==> config.mk <==
export PLATFORM = ihp-sg13g2
export DESIGN_NAME = engine_param_rx
export DESIGN_NICKNAME = d
export VERILOG_FILES = /design/src/rtl/engine_param_rx_pkg.sv /design/src/rtl/engine_param_rx_param_byte_reg.sv /design/src/rtl/engine_param_rx.sv
export SDC_FILE = /design/constraint.sdc
export NUM_CORES = 1
export LEC_CHECK = 0
export BUFFER_PORTS_ARGS = -buffer_cell sg13g2_buf_4
export CELL_PAD_IN_SITES_DETAIL_PLACEMENT = 0
export CELL_PAD_IN_SITES_GLOBAL_PLACEMENT = 2
export CORE_MARGIN = 17
export CORE_UTILIZATION = 41
export DETAILED_ROUTE_END_ITERATION = 12
export GPL_ROUTABILITY_DRIVEN = 0
export PLACE_DENSITY = 0.91
export SETUP_SLACK_MARGIN = 0.2
export SYNTH_ARGS = -nofsm -noshare
export SYNTH_HDL_FRONTEND = slang
export SYNTH_SLANG_ARGS = --single-unit
==> constraint.sdc <==
create_clock -name clk -period 4.7 [get_ports clk]
set_clock_uncertainty 0.05 [all_clocks]
set_input_delay 0.47 -clock clk [delete_from_list [all_inputs] [get_ports clk]]
set_output_delay 0.47 -clock clk [all_outputs]
set_load 0.005 [all_outputs]
==> src/rtl/engine_param_rx_pkg.sv <==
// Graphics engine common definitions shared by the command broadcast endpoints.
package engine_param_rx_pkg;

  // Width of the shared command broadcast data bus
  localparam int unsigned BCAST_W = 8;

  // Engine indices on the broadcast bus; 2..4 are reserved for future engines
  localparam int unsigned TEST_PAT  = 0;
  localparam int unsigned FILL_RECT = 1;

  // Receiver states
  typedef enum logic [1:0] {
    IDLE    = 2'd0,
    COLLECT = 2'd1,
    HOLD    = 2'd2
  } rx_state_e;

  // Parameter packet length in bytes for each engine
  function automatic int unsigned engine_num_bytes(input int unsigned eng);
    case (eng)
      TEST_PAT:  return 1;  // pattern select
      FILL_RECT: return 9;  // x0,y0,x1,y1 (16 bit each) + color (8 bit)
      default:   return 1;
    endcase
  endfunction

endpackage

==> src/rtl/engine_param_rx_param_byte_reg.sv <==
// Parameter word storage: NUM_BYTES bytes, one indexed byte write per cycle.
module param_byte_reg
  import engine_param_rx_pkg::*;
#(
  parameter int unsigned NUM_BYTES = 9,
  parameter int unsigned IDX_W     = 4
) (
  input  logic                         clk,
  input  logic                         rst,
  input  logic                         wr_en,
  input  logic [IDX_W-1:0]             wr_idx,
  input  logic [BCAST_W-1:0]           wr_data,
  output logic [NUM_BYTES*BCAST_W-1:0] data
);

  logic [NUM_BYTES-1:0][BCAST_W-1:0] mem;

  // Byte-indexed write; contents persist until overwritten or reset
  always_ff @(posedge clk or posedge rst) begin
    if (rst) begin
      mem <= '0;
    end else if (wr_en) begin
      mem[wr_idx] <= wr_data;
    end
  end

  assign data = mem;

endmodule

==> src/rtl/engine_param_rx.sv <==
// Engine-side receiver for the command broadcast bus: qualifies broadcast bytes
// with this engine's rts, assembles NUM_BYTES of them into one parameter word and
// holds it for the engine core under a valid/ack handshake.
// Optional feature: define PARAM_RX_TIMEOUT_EN to drop partial packets after
// TIMEOUT_CYCLES idle cycles (pulsing timeout_err); otherwise COLLECT waits forever.
module engine_param_rx
  import engine_param_rx_pkg::*;
#(
  parameter int unsigned NUM_BYTES      = engine_num_bytes(FILL_RECT),
  parameter int unsigned TIMEOUT_CYCLES = 1024
) (
  input  logic                           clk,
  input  logic                           rst,
  input  logic [BCAST_W-1:0]             bcast_in_data,
  input  logic                           cmd_in_rts,
  output logic                           cmd_out_rtr,
  input  logic                           flush,
  output logic [NUM_BYTES*BCAST_W-1:0]   param_data,
  output logic                           param_valid,
  input  logic                           param_ack,
  output logic [$clog2(NUM_BYTES+1)-1:0] byte_cnt,
  output logic                           timeout_err
);

  localparam int unsigned CNT_W = $clog2(NUM_BYTES + 1);
  localparam int unsigned IDX_W = (NUM_BYTES > 1) ? $clog2(NUM_BYTES) : 1;

  // Elaboration guard on the legal parameter ranges
  if (NUM_BYTES < 1 || NUM_BYTES > 32 || TIMEOUT_CYCLES < 2) begin : g_bad_param
    $error("engine_param_rx: parameter out of legal range");
  end

  rx_state_e        state_q;
  rx_state_e        state_d;
  logic             xfc;
  logic             last_byte;
  logic             wr_en;
  logic             timeout;
  logic             rtr_d;
  logic             valid_d;
  logic [CNT_W-1:0] cnt_d;

  // rtr is a flop, so the transfer qualifier never loops back through cmd_in_rts
  assign xfc       = cmd_in_rts && cmd_out_rtr;
  assign last_byte = (byte_cnt == CNT_W'(NUM_BYTES - 1));
  assign wr_en     = xfc && !flush;

`ifdef PARAM_RX_TIMEOUT_EN
  localparam int unsigned GAP_W = $clog2(TIMEOUT_CYCLES + 1);

  logic [GAP_W-1:0] gap_q;

  // Idle-gap counter: runs only in COLLECT between transfers
  always_ff @(posedge clk or posedge rst) begin
    if (rst) begin
      gap_q <= '0;
    end else if ((state_q != COLLECT) || xfc || flush) begin
      gap_q <= '0;
    end else begin
      gap_q <= gap_q + GAP_W'(1);
    end
  end

  assign timeout = (state_q == COLLECT) && !xfc && !flush &&
                   (gap_q == GAP_W'(TIMEOUT_CYCLES - 1));
`else
  assign timeout = 1'b0;
`endif

  // State register and registered outputs
  always_ff @(posedge clk or posedge rst) begin
    if (rst) begin
      state_q     <= IDLE;
      cmd_out_rtr <= 1'b1;
      param_valid <= 1'b0;
      byte_cnt    <= '0;
      timeout_err <= 1'b0;
    end else begin
      state_q     <= state_d;
      cmd_out_rtr <= rtr_d;
      param_valid <= valid_d;
      byte_cnt    <= cnt_d;
      timeout_err <= timeout;
    end
  end

  // Next-state logic; flush overrides transfers and acks
  always_comb begin
    state_d = state_q;
    case (state_q)
      IDLE, COLLECT: begin
        if (xfc) begin
          state_d = last_byte ? HOLD : COLLECT;
        end else if (timeout) begin
          state_d = IDLE;
        end
      end
      HOLD: begin
        if (param_ack) begin
          state_d = IDLE;
        end
      end
      default: state_d = IDLE;
    endcase
    if (flush) begin
      state_d = IDLE;
    end
  end

  // Next values of the registered outputs, derived from the next state
  always_comb begin
    rtr_d   = (state_d != HOLD);
    valid_d = (state_d == HOLD);
    cnt_d   = byte_cnt;
    if (state_d == IDLE) begin
      cnt_d = '0;
    end else if (xfc) begin
      cnt_d = byte_cnt + CNT_W'(1);
    end
  end

  param_byte_reg #(
    .NUM_BYTES (NUM_BYTES),
    .IDX_W     (IDX_W)
  ) u_byte_reg (
    .clk     (clk),
    .rst     (rst),
    .wr_en   (wr_en),
    .wr_idx  (IDX_W'(byte_cnt)),
    .wr_data (bcast_in_data),
    .data    (param_data)
  );

endmodule

==> impl_metrics.csv, run 1 <==
group,metric,value,unit
status,outcome,"complete, but fails checks",
status,violations,"fanout limit",
floorplan,initial_core_util,42.3,%
power,leakagePower,469,nW
global_routing,grt_max_degree,17,
synthesis,ys_warn_count,1,
sta,drv_fanout,1,
detailed_routing,dr.pass1.iters,4,
setup_path,path_cells,"buf_4 -> nor2b_1 -> nand4_1 -> mux2_1",
hold_path,whs_path_depth,2,
power,irDropWorstVdd,1.95,mV
power,p_per_area,205,nW/um^2
sta,rsz0062_at_grt,"false",
setup_path,r2r-start,"cmd_out_rtr",
sta,final_hold_viol_count,0,
finish,area_growth,27.2,%
clock_tree,numCtsBuffers,17,
sta,finalCriticalPeriod,1.61,ns
detailed_routing,post-route-drc-count,0,
detailed_routing,postRouteAntennaNets,0,
synthesis,ys.flop_type,"dfrbpq_1",
global_routing,grt_pass1_wl,16.8,mm
synthesis,syn_area_per_cell,27.5,um^2
synthesis,syn-num-nets,229,
floorplan,dieArea,23800,um^2
clock_tree,h-tree-depth,4,
sta,fin_tns_setup,0,ns
synthesis,yosysTopAreaCell,"dfrbpq_1",
sta,setup_viol,0,
sta,relSlewSlack,72.6,%
detailed_routing,post_drt_wl_per_cell,33.7,um
detailed_routing,drtIter0Drc,101,
global_routing,grt_pass1_vias,2246,
placement,dp_hpwl,8.56,mm
synthesis,netlist_instances,216,
global_routing,grt_remaining_overflow,0,
setup_path,r2r_setup_slack,3.13,ns
clock_tree,cts-root-buf,"buf_4",
setup_path,r2r-end,"u_byte_reg.data[54]",
setup_path,crit_required,4.86,ns
setup_path,critPathBufInv,1,
synthesis,synth_top_area_share,65.1,%
sta,maxSlewViolCount,0,
clock_tree,ctsHoldBuffers,0,
finish,antennaDiodeCount,0,
finish,drive_above_1_share,34.0,%
global_routing,antenna_found_initial,0,
job,drv_cap,0,
synthesis,synth_seq_area_share,65.1,%
global_routing,grt_usage,6.56,%
setup_path,worstPathArrival,1.77,ns
clock_tree,cts_setup_buffers,0,
clock_tree,cts.sinks,79,
floorplan,fp.dieW,154,um
clock_tree,clk_latency,0.33,ns
clock_tree,clk_path_buf_depth,2,
setup_path,cpPeakStageDelay,0.67,ns
setup_path,cp_max_fo,8,
floorplan,io_pins,92,
floorplan,placementRows,31,
detailed_routing,route.vias.total,2001,
sta,post-route-period-util,34.2,%
placement,placed_cells,311,
hold_path,hold_end,"byte_cnt[2]",
setup_path,path_class,"in2reg",
finish,layout.cells.non_filler,329,
setup_path,critical_path.slowest_cell,"nand4_1",
floorplan,die_y,154,um
detailed_routing,drt-total-wl,11.1,mm
placement,io_buffers,90,
synthesis,ys_types,23,
detailed_routing,viasPerCell,6.08,
clock_tree,path_clk_slew,0.03,ns
sta,tightest_slew,0.688,ns
setup_path,crit_path_start_kind,"input port",
setup_path,cp-end-kind,"register",
setup_path,cp_top_family,"simple AND/OR/NAND/NOR gates",
hold_path,min_from,"flush",
floorplan,taps,0,
hold_path,worstHoldPathType,"in2reg",
clock_tree,ctsResizeCount,0,
setup_path,rr_worst_depth,3,
synthesis,synth_seq_cells,79,
finish,layout.nets,343,
sta,fmax,0.623,GHz
synthesis,synth_area,5950,um^2
floorplan,coreArea,14100,um^2
clock_tree,tritoncts,"done",
synthesis,synthTopCellsByArea,"dfrbpq_1 (65%), mux2_1 (22%), buf_4 (2.4%), nor4_2 (1.8%), buf_8 (1.2%)",
stage by stage:
stage	util [%]	total power [W]	cell area [um^2]	hold slack (ns)	worst slack, ns
after global routing	53.8	0.00160	7560	0.222	2.99
after detailed placement	51.0	0.00114	7170	0.262	2.73
after floorplan	-	0.00105	5950	0.257	2.60
after global placement	51.0	0.00113	7170	0.261	2.73
final	53.8	0.00155	7560	0.244	3.09
after CTS	53.8	0.00156	7560	0.234	3.08
kinds of logic (layout without fill, tap and decap cells):
kind of cell / after synthesis / count (layout) / synth area share (%)
flops: 79 / 79 / 65.1
mux: 72 / 72 / 22.0
simple gates: 32 / 32 / 6.32
buf+inv: 23 / 136 / 4.76
compound gates: 9 / 9 / 1.74
other cells: 1 / 1 / 0.122
layer usage:
layer / vias to the layer above / global-route usage (%) / routed length [um]
Metal1: 1055 / - / -
Metal5: - / 0 / 0
Metal3: 20 / 10.6 / 5120
Metal4: 0 / 0 / 69
Metal2: 926 / 16.2 / 5900
sequential cells by signal (all words and copies together), names as in the netlist:
signal,count
state_q,1
cmd_out_rtr,1
u_byte_reg.data,72
byte_cnt,4
param_valid,1
worst max-delay path by stage:
stage | start | slack [ns] | depth (start not counted) | to
global route | cmd_out_rtr | 2.99 | 3 | u_byte_reg.data[37]
CTS | cmd_in_rts | 3.08 | 4 | u_byte_reg.data[54]
finish | cmd_in_rts | 3.09 | 4 | u_byte_reg.data[54]
detailed placement | cmd_in_rts | 2.73 | 4 | u_byte_reg.data[54]
floorplan | rst | 2.60 | 1 | byte_cnt[0]
global placement | cmd_in_rts | 2.73 | 4 | u_byte_reg.data[54]
power breakdown:
| part | internal (W) | total (W) | switching, W |
|---|---|---|---|
| logic | 0.0000823 | 0.000126 | 0.0000439 |
| registers | 0.000976 | 0.000997 | 0.0000214 |
| clock network | 0.000257 | 0.000423 | 0.000166 |
area by class of cell:
type | instances | area [um^2]
sequential | 79 | 3870
clock inverter | 1 | 5.44
clock buffer | 17 | 392
fill | 724 | 6500
tie | 1 | 7.26
timing repair buffer | 114 | 1480
multi-input combinational | 113 | 1790
inverter | 4 | 21.8
cell usage after synthesis, drive strengths merged, types with 2 or more instances:
| cell type | n |
|---|---|
| a221oi | 4 |
| nor2b | 3 |
| nand3b | 3 |
| nand2 | 3 |
| nor4 | 5 |
| dfrbpq | 79 |
| or3 | 2 |
| nor2 | 2 |
| o21ai | 4 |
| nor3 | 2 |
| inv | 4 |
| nand4 | 4 |
| buf | 19 |
| nand2b | 4 |
| mux2 | 72 |
| or2 | 2 |
cell usage in the layout (no fill, tap or decap):
cell type  instances
nand2b_1           4
buf_1             24
tielo              1
nor2b_1            3
dfrbpq_1          79
a21oi_1            1
or4_1              1
nor2_1             2
nand4_1            4
mux2_1            72
or3_1              2
or2_1              2
and2_1             1
inv_1              5
nand2_1            3
nor4_2             5
buf_4             91
nor3_1             2
a221oi_1           4
o21ai_1            4
nand3b_1           3
buf_8             16
Note: power is estimated with default switching activity, not from simulation.
==> run 2: changes to the inputs <==
- ABC_AREA: default -> 1
- CORE_UTILIZATION: 41 -> 32
- PLACE_DENSITY: 0.91 -> 0.82
- clock period: 4.7 -> 1.35 ns (I/O delays scaled with it)
==> run 2 against run 1 <==
Compared with the run above: the flow still finishes with violations (fanout limit); die area rose by 23%; count of clock-buffer cells in the layout unchanged; via count grew 25%; total power grew to 3.5 times the previous value; combinational power grew to 3.6 times the previous value; sequential power increased to 3.5 times the previous value; synthesized area grew 1.0%; critical path depth grew 3; first-iteration DRC count is 11% higher; critical path type is now reg2reg; critical endpoint is now u_byte_reg.data[56]; largest cell class unchanged.
==> impl_metrics.csv, run 2 <==
group,metric,value,unit
setup_path,cp_max_fo,6,
sta,relSlewSlack,88.5,%
sta,fmax,0.926,GHz
synthesis,synth_compound_area_share,11.8,%
synthesis,synth-simple-area-share,13.2,%
detailed_routing,dr.pass1.iters,4,
synthesis,yosys-mux-area-fraction,0,%
detailed_routing,route.vias.total,2499,
sta,maxSlewViolCount,0,
clock_tree,clk_latency,0.33,ns
placement,dp_hpwl,10.1,mm
synthesis,ys.flop_type,"dfrbpq_1",
finish,fin_util,42.9,%
status,violations,"fanout limit",
synthesis,synth_top_area_share,64.4,%
setup_path,startpoint,"cmd_out_rtr",
floorplan,io_pins,92,
sta,layout_setup_ws,0.270,ns
finish,area_growth,28.8,%
finish,n_fill_cell,1097,
power,p_per_area,702,nW/um^2
synthesis,yosysTopAreaCell,"dfrbpq_1",
clock_tree,h-tree-depth,4,
global_routing,grt_remaining_overflow,0,
job,drv_cap,0,
global_routing,grt_usage,6.13,%
sta,fin_tns_setup,0,ns
hold_path,worstHoldPathType,"in2reg",
clock_tree,clk_path_buf_depth,2,
finish,final_cell_mix,"buf_4 (95), nand2_1 (83), dfrbpq_1 (78)",
setup_path,r2r-start,"cmd_out_rtr",
detailed_routing,postRouteAntennaNets,0,
finish,drive_above_1_share,28.3,%
setup_path,cp-end-kind,"register",
sta,finalCriticalPeriod,1.08,ns
detailed_routing,post-route-drc-count,0,
floorplan,dieArea,29200,um^2
global_routing,grt_pass1_vias,2732,
floorplan,fp.dieW,171,um
synthesis,synth_xor_area_share,0.242,%
sta,rsz0062_at_grt,"true",
synthesis,synth_area,6010,um^2
placement,io_buffers,90,
floorplan,initial_core_util,33.3,%
synthesis,synth_seq_area_share,64.4,%
power,irDropWorstVdd,45.0,mV
floorplan,placementRows,35,
global_routing,grt_max_degree,17,
sta,final_hold_viol_count,0,
synthesis,synth_comb_area_leader,"simple AND/OR/NAND/NOR gates",
clock_tree,numCtsBuffers,17,
finish,antennaDiodeCount,0,
sta,setup_viol,0,
setup_path,r2r_setup_slack,0.27,ns
detailed_routing,post_drt_wl_per_cell,28.4,um
finish,layout.nets,466,
synthesis,synth_most_common_cell,"nand2_1",
detailed_routing,drtIter0Drc,112,
floorplan,die_y,171,um
synthesis,syn-num-nets,315,
sta,drv_fanout,1,
clock_tree,path_clk_slew,0.03,ns
power,leakagePower,696,nW
synthesis,ys_warn_count,1,
placement,place_ws,0.0853,ns
global_routing,grt_pass1_wl,19.3,mm
synthesis,synthTopCellsByArea,"dfrbpq_1 (64%), o21ai_1 (11%), nand2_1 (10%), buf_16 (6.0%), buf_4 (1.9%)",
synthesis,syn_area_per_cell,19.9,um^2
clock_tree,cts-root-buf,"buf_4",
synthesis,synth_seq_cells,79,
setup_path,crit_path_start_kind,"register",
setup_path,worstPathArrival,1.23,ns
detailed_routing,viasPerCell,5.53,
sta,post-route-period-util,80.0,%
setup_path,path_class,"reg2reg",
finish,layout_commonest_cell,"buf_4",
setup_path,crit_required,1.50,ns
clock_tree,tritoncts,"done",
setup_path,cp-endpoint,"u_byte_reg.data[56]",
finish,largest_register_ffs,72,
sta,tightest_slew,0.289,ns
clock_tree,cts.sinks,79,
synthesis,netlist_top_cells_count,"nand2_1 (83), dfrbpq_1 (79), o21ai_1 (73)",
floorplan,coreArea,18000,um^2
setup_path,r2r-end,"u_byte_reg.data[56]",
synthesis,netlist_instances,302,
synthesis,ys_types,17,
floorplan,taps,0,
global_routing,antenna_found_initial,0,
detailed_routing,drt-total-wl,12.8,mm
setup_path,rr_worst_depth,7,
status,outcome,"complete, but fails checks",
==> run 2: stage by stage <==
stage,total power (W),std cells,area (um^2),hold WS [ns]
2_1_floorplan,0.00366,302,6010,0.224
3_3_place_gp,0.00398,423,7210,0.231
3_5_place_dp,0.00399,423,7210,0.235
4_1_cts,0.00547,448,7700,0.00918
5_1_grt,0.00562,452,7740,0.0171
6_report,0.00544,452,7740,0.0191
==> run 2: critical path: stages (launching register included) <==
cell and delay [ns]:
dfrbpq_2 0.19, inv_4 0.03, nand2_2 0.06, nor3_2 0.08
buf_2 0.12, nand3_1 0.16, buf_2 0.15, o21ai_1 0.10
==> run 2: per-layer routing <==
layer | wire [um] | share of wire, % | track usage [%] | up-vias
Metal5 | 0 | 0 | 0 | -
Metal3 | 5810 | 45 | 10.2 | 14
Metal2 | 6970 | 54 | 14.7 | 1138
Metal4 | 54 | 0.42 | 0 | 0
Metal1 | - | - | - | 1347
==> run 2: how the worst min path moves through the flow <==
stage	startpoint	slack, ns	endpoint	depth (start not counted)
6_report	flush	0.02	u_byte_reg.data[71]	4
4_1_cts	flush	0.009	u_byte_reg.data[71]	4
3_5_place_dp	u_byte_reg.data[47]	0.24	u_byte_reg.data[47]	2
3_3_place_gp	u_byte_reg.data[48]	0.23	u_byte_reg.data[48]	2
5_1_grt	flush	0.02	u_byte_reg.data[71]	4
2_1_floorplan	u_byte_reg.data[0]	0.22	u_byte_reg.data[0]	2
==> run 2: repair_timing <==
| action | in CTS | in global routing |
|---|---|---|
| hold buffers | 2 | 0 |
| resized for setup | 2 | 5 |
| pin swaps | 3 | 2 |
| setup buffers | 5 | 4 |
| endpoints found under the hold margin | 2 | 0 |
| endpoints found under the setup margin | 49 | 59 |
==> run 2: cells by family after synthesis <==
| kind of cell | Yosys count |
|---|---|
| xor gates and xnor gates | 1 |
| and+or+nand+nor | 104 |
| DFF | 79 |
| buffers and inverters | 39 |
| other | 1 |
| AOI/OAI and AO/OA | 78 |
==> run 2: area by class of cell <==
cell class	count	area, um^2	share of cell area, %
sequential	79	3870	50.0
tie	1	7.26	0.0938
clock buffer	17	392	5.06
timing repair buffer	151	1830	23.7
inverter	20	116	1.50
clock inverter	1	5.44	0.0703
multi-input combinational	183	1520	19.6
==> run 2: report_power, final <==
part | switching (W) | total [W] | internal [W]
sequential | 0.0000794 | 0.00350 | 0.00342
combinational | 0.000198 | 0.000458 | 0.000260
clock | 0.000587 | 0.00148 | 0.000894
total | 0.000864 | 0.00544 | 0.00457
==> run 3: changes to the inputs <==
- CORE_UTILIZATION: 32 -> 36
- PLACE_DENSITY: 0.82 -> 0.87
- clock period: 1.35 -> 1.1 ns (I/O delays scaled with it)
==> run 3 against run 2 <==
Compared with the run above: the run ends with fanout limit, setup timing unresolved; sequential share of layout area fell by 4.1 points; sequential power rose by 23%; critical path depth increased by 1; cell area rose by 9.1%; non-clock buffer count rose by 15; critical path type unchanged; critical endpoint is now u_byte_reg.data[52]; largest cell class unchanged.
==> impl_metrics.csv, run 3 (synthesis gave the netlist of run 2 again) <==
group,metric,value,unit
global_routing,grt_pass1_vias,2734,
detailed_routing,drt-total-wl,13.7,mm
setup_path,cp-end-kind,"register",
placement,dp_hpwl,9.91,mm
floorplan,dieArea,26600,um^2
detailed_routing,drtIter0Drc,144,
job,drv_cap,0,
sta,layout_setup_ws,-0.0154,ns
sta,setup_viol,10,
detailed_routing,viasPerCell,5.57,
sta,final_hold_viol_count,0,
finish,layout_commonest_cell,"buf_4",
sta,finalCriticalPeriod,1.12,ns
hold_path,worstHoldPathType,"in2reg",
sta,fmax,0.897,GHz
floorplan,io_pins,92,
clock_tree,numCtsBuffers,17,
clock_tree,tritoncts,"done",
power,totalPowerFinal,0.00694,W
power,leakagePower,543,nW
detailed_routing,post-route-drc-count,0,
power,p_per_area,821,nW/um^2
clock_tree,h-tree-depth,4,
floorplan,fp.dieW,163,um
setup_path,crit_path_start_kind,"register",
setup_path,crit_required,1.25,ns
setup_path,path_class,"reg2reg",
detailed_routing,postRouteAntennaNets,0,
sta,rsz0062_at_grt,"true",
floorplan,placementRows,33,
setup_path,worstPathArrival,1.26,ns
global_routing,antenna_found_initial,0,
floorplan,initial_core_util,37.4,%
clock_tree,path_clk_slew,0.04,ns
sta,hold_ws,0.0164,ns
status,violations,"fanout limit, setup timing",
setup_path,r2r_setup_slack,-0.02,ns
power,irDropWorstVdd,7.20,mV
detailed_routing,wl_metal3,6.02,mm
global_routing,grt_max_degree,17,
setup_path,cp_max_fo,7,
finish,area_growth,40.6,%
detailed_routing,wl_metal4,181,um
finish,drive_above_1_share,39.3,%
clock_tree,clk_path_buf_depth,2,
global_routing,grt_usage,7.05,%
detailed_routing,route.vias.total,2681,
detailed_routing,dr.pass1.iters,4,
clock_tree,cts-root-buf,"buf_4",
floorplan,taps,0,
global_routing,grt_pass1_wl,20.1,mm
finish,largest_register_ffs,72,
global_routing,grt_remaining_overflow,0,
finish,antennaDiodeCount,0,
detailed_routing,post_drt_wl_per_cell,28.5,um
finish,layout.nets,481,
sta,relSlewSlack,89.5,%
status,outcome,"complete, but fails checks",
floorplan,coreArea,16000,um^2
finish,final_cell_mix,"buf_4 (97), dfrbpq_1 (75), o21ai_1 (73)",
sta,maxSlewViolCount,0,
floorplan,die_y,163,um
sta,tightest_slew,0.263,ns
sta,drv_fanout,1,
clock_tree,cts.sinks,79,
detailed_routing,metal2Wirelength,7.52,mm
sta,post-route-period-util,101,%
clock_tree,clk_latency,0.34,ns
placement,io_buffers,90,
## run 3: area by class of cell
type	instances	area [um^2]
timing repair buffer	166	2330
inverter	20	120
tie	1	7.26
multi-input combinational	183	1610
fill	907	7600
clock buffer	31	494
clock inverter	1	5.44
sequential	79	3880
## run 3: stage by stage
stage / setup TNS [ns] / utilization, % / setup WS [ns] / cell area [um^2] / std cells
floorplan: 0 / - / 0.137 / 6020 / 302
global placement: -1.04 / 45.3 / -0.0692 / 7260 / 422
detailed placement: -2.13 / 45.3 / -0.105 / 7260 / 422
CTS: -0.0934 / 51.3 / -0.0312 / 8230 / 472
global route: -2.60 / 52.6 / -0.102 / 8450 / 481
finish: -0.0616 / 52.6 / -0.0154 / 8450 / 481
## run 3: metal layers
metal / part of all wire, % / GRT usage (%) / vias up
Metal1: - / - / 1399
Metal2: 55 / 17.7 / 1248
Metal3: 44 / 11.1 / 34
Metal4: 1.3 / 0.172 / 0
Metal5: 0 / 0 / -
## run 3: repair_timing
item                       CTS  global route
hold buffers                 2             0
setup buffers               16             9
hold endpoints to repair     2             0
setup endpoints to repair   80            82
pin swaps                    9             5
resized for setup           55            18
## run 3: final timing paths
check                               startpoint             endpoint  depth (start not counted)
setup / recovery                   cmd_out_rtr  u_byte_reg.data[52]                          8
hold / removal                           flush          param_valid                          4
setup reg to reg                   cmd_out_rtr  u_byte_reg.data[52]                          8
hold reg to reg            u_byte_reg.data[37]  u_byte_reg.data[37]                          2
max in group asynchronous                  rst  u_byte_reg.data[58]                          5
min in group asynchronous                  rst   u_byte_reg.data[5]                          3
## run 3: critical path, stage by stage (launching register included)
cell      delay (ns)
dfrbpq_2        0.19
inv_4           0.03
nand2_2         0.06
nor3_2          0.10
buf_8           0.11
nand3_1         0.14
buf_8           0.13
buf_8           0.08
o21ai_1         0.10
## run 3: power breakdown
group | internal [W] | switching (W) | total (W)
clock | 0.00124 | 0.000783 | 0.00203
sequential | 0.00419 | 0.000101 | 0.00429
combinational | 0.000357 | 0.000260 | 0.000617
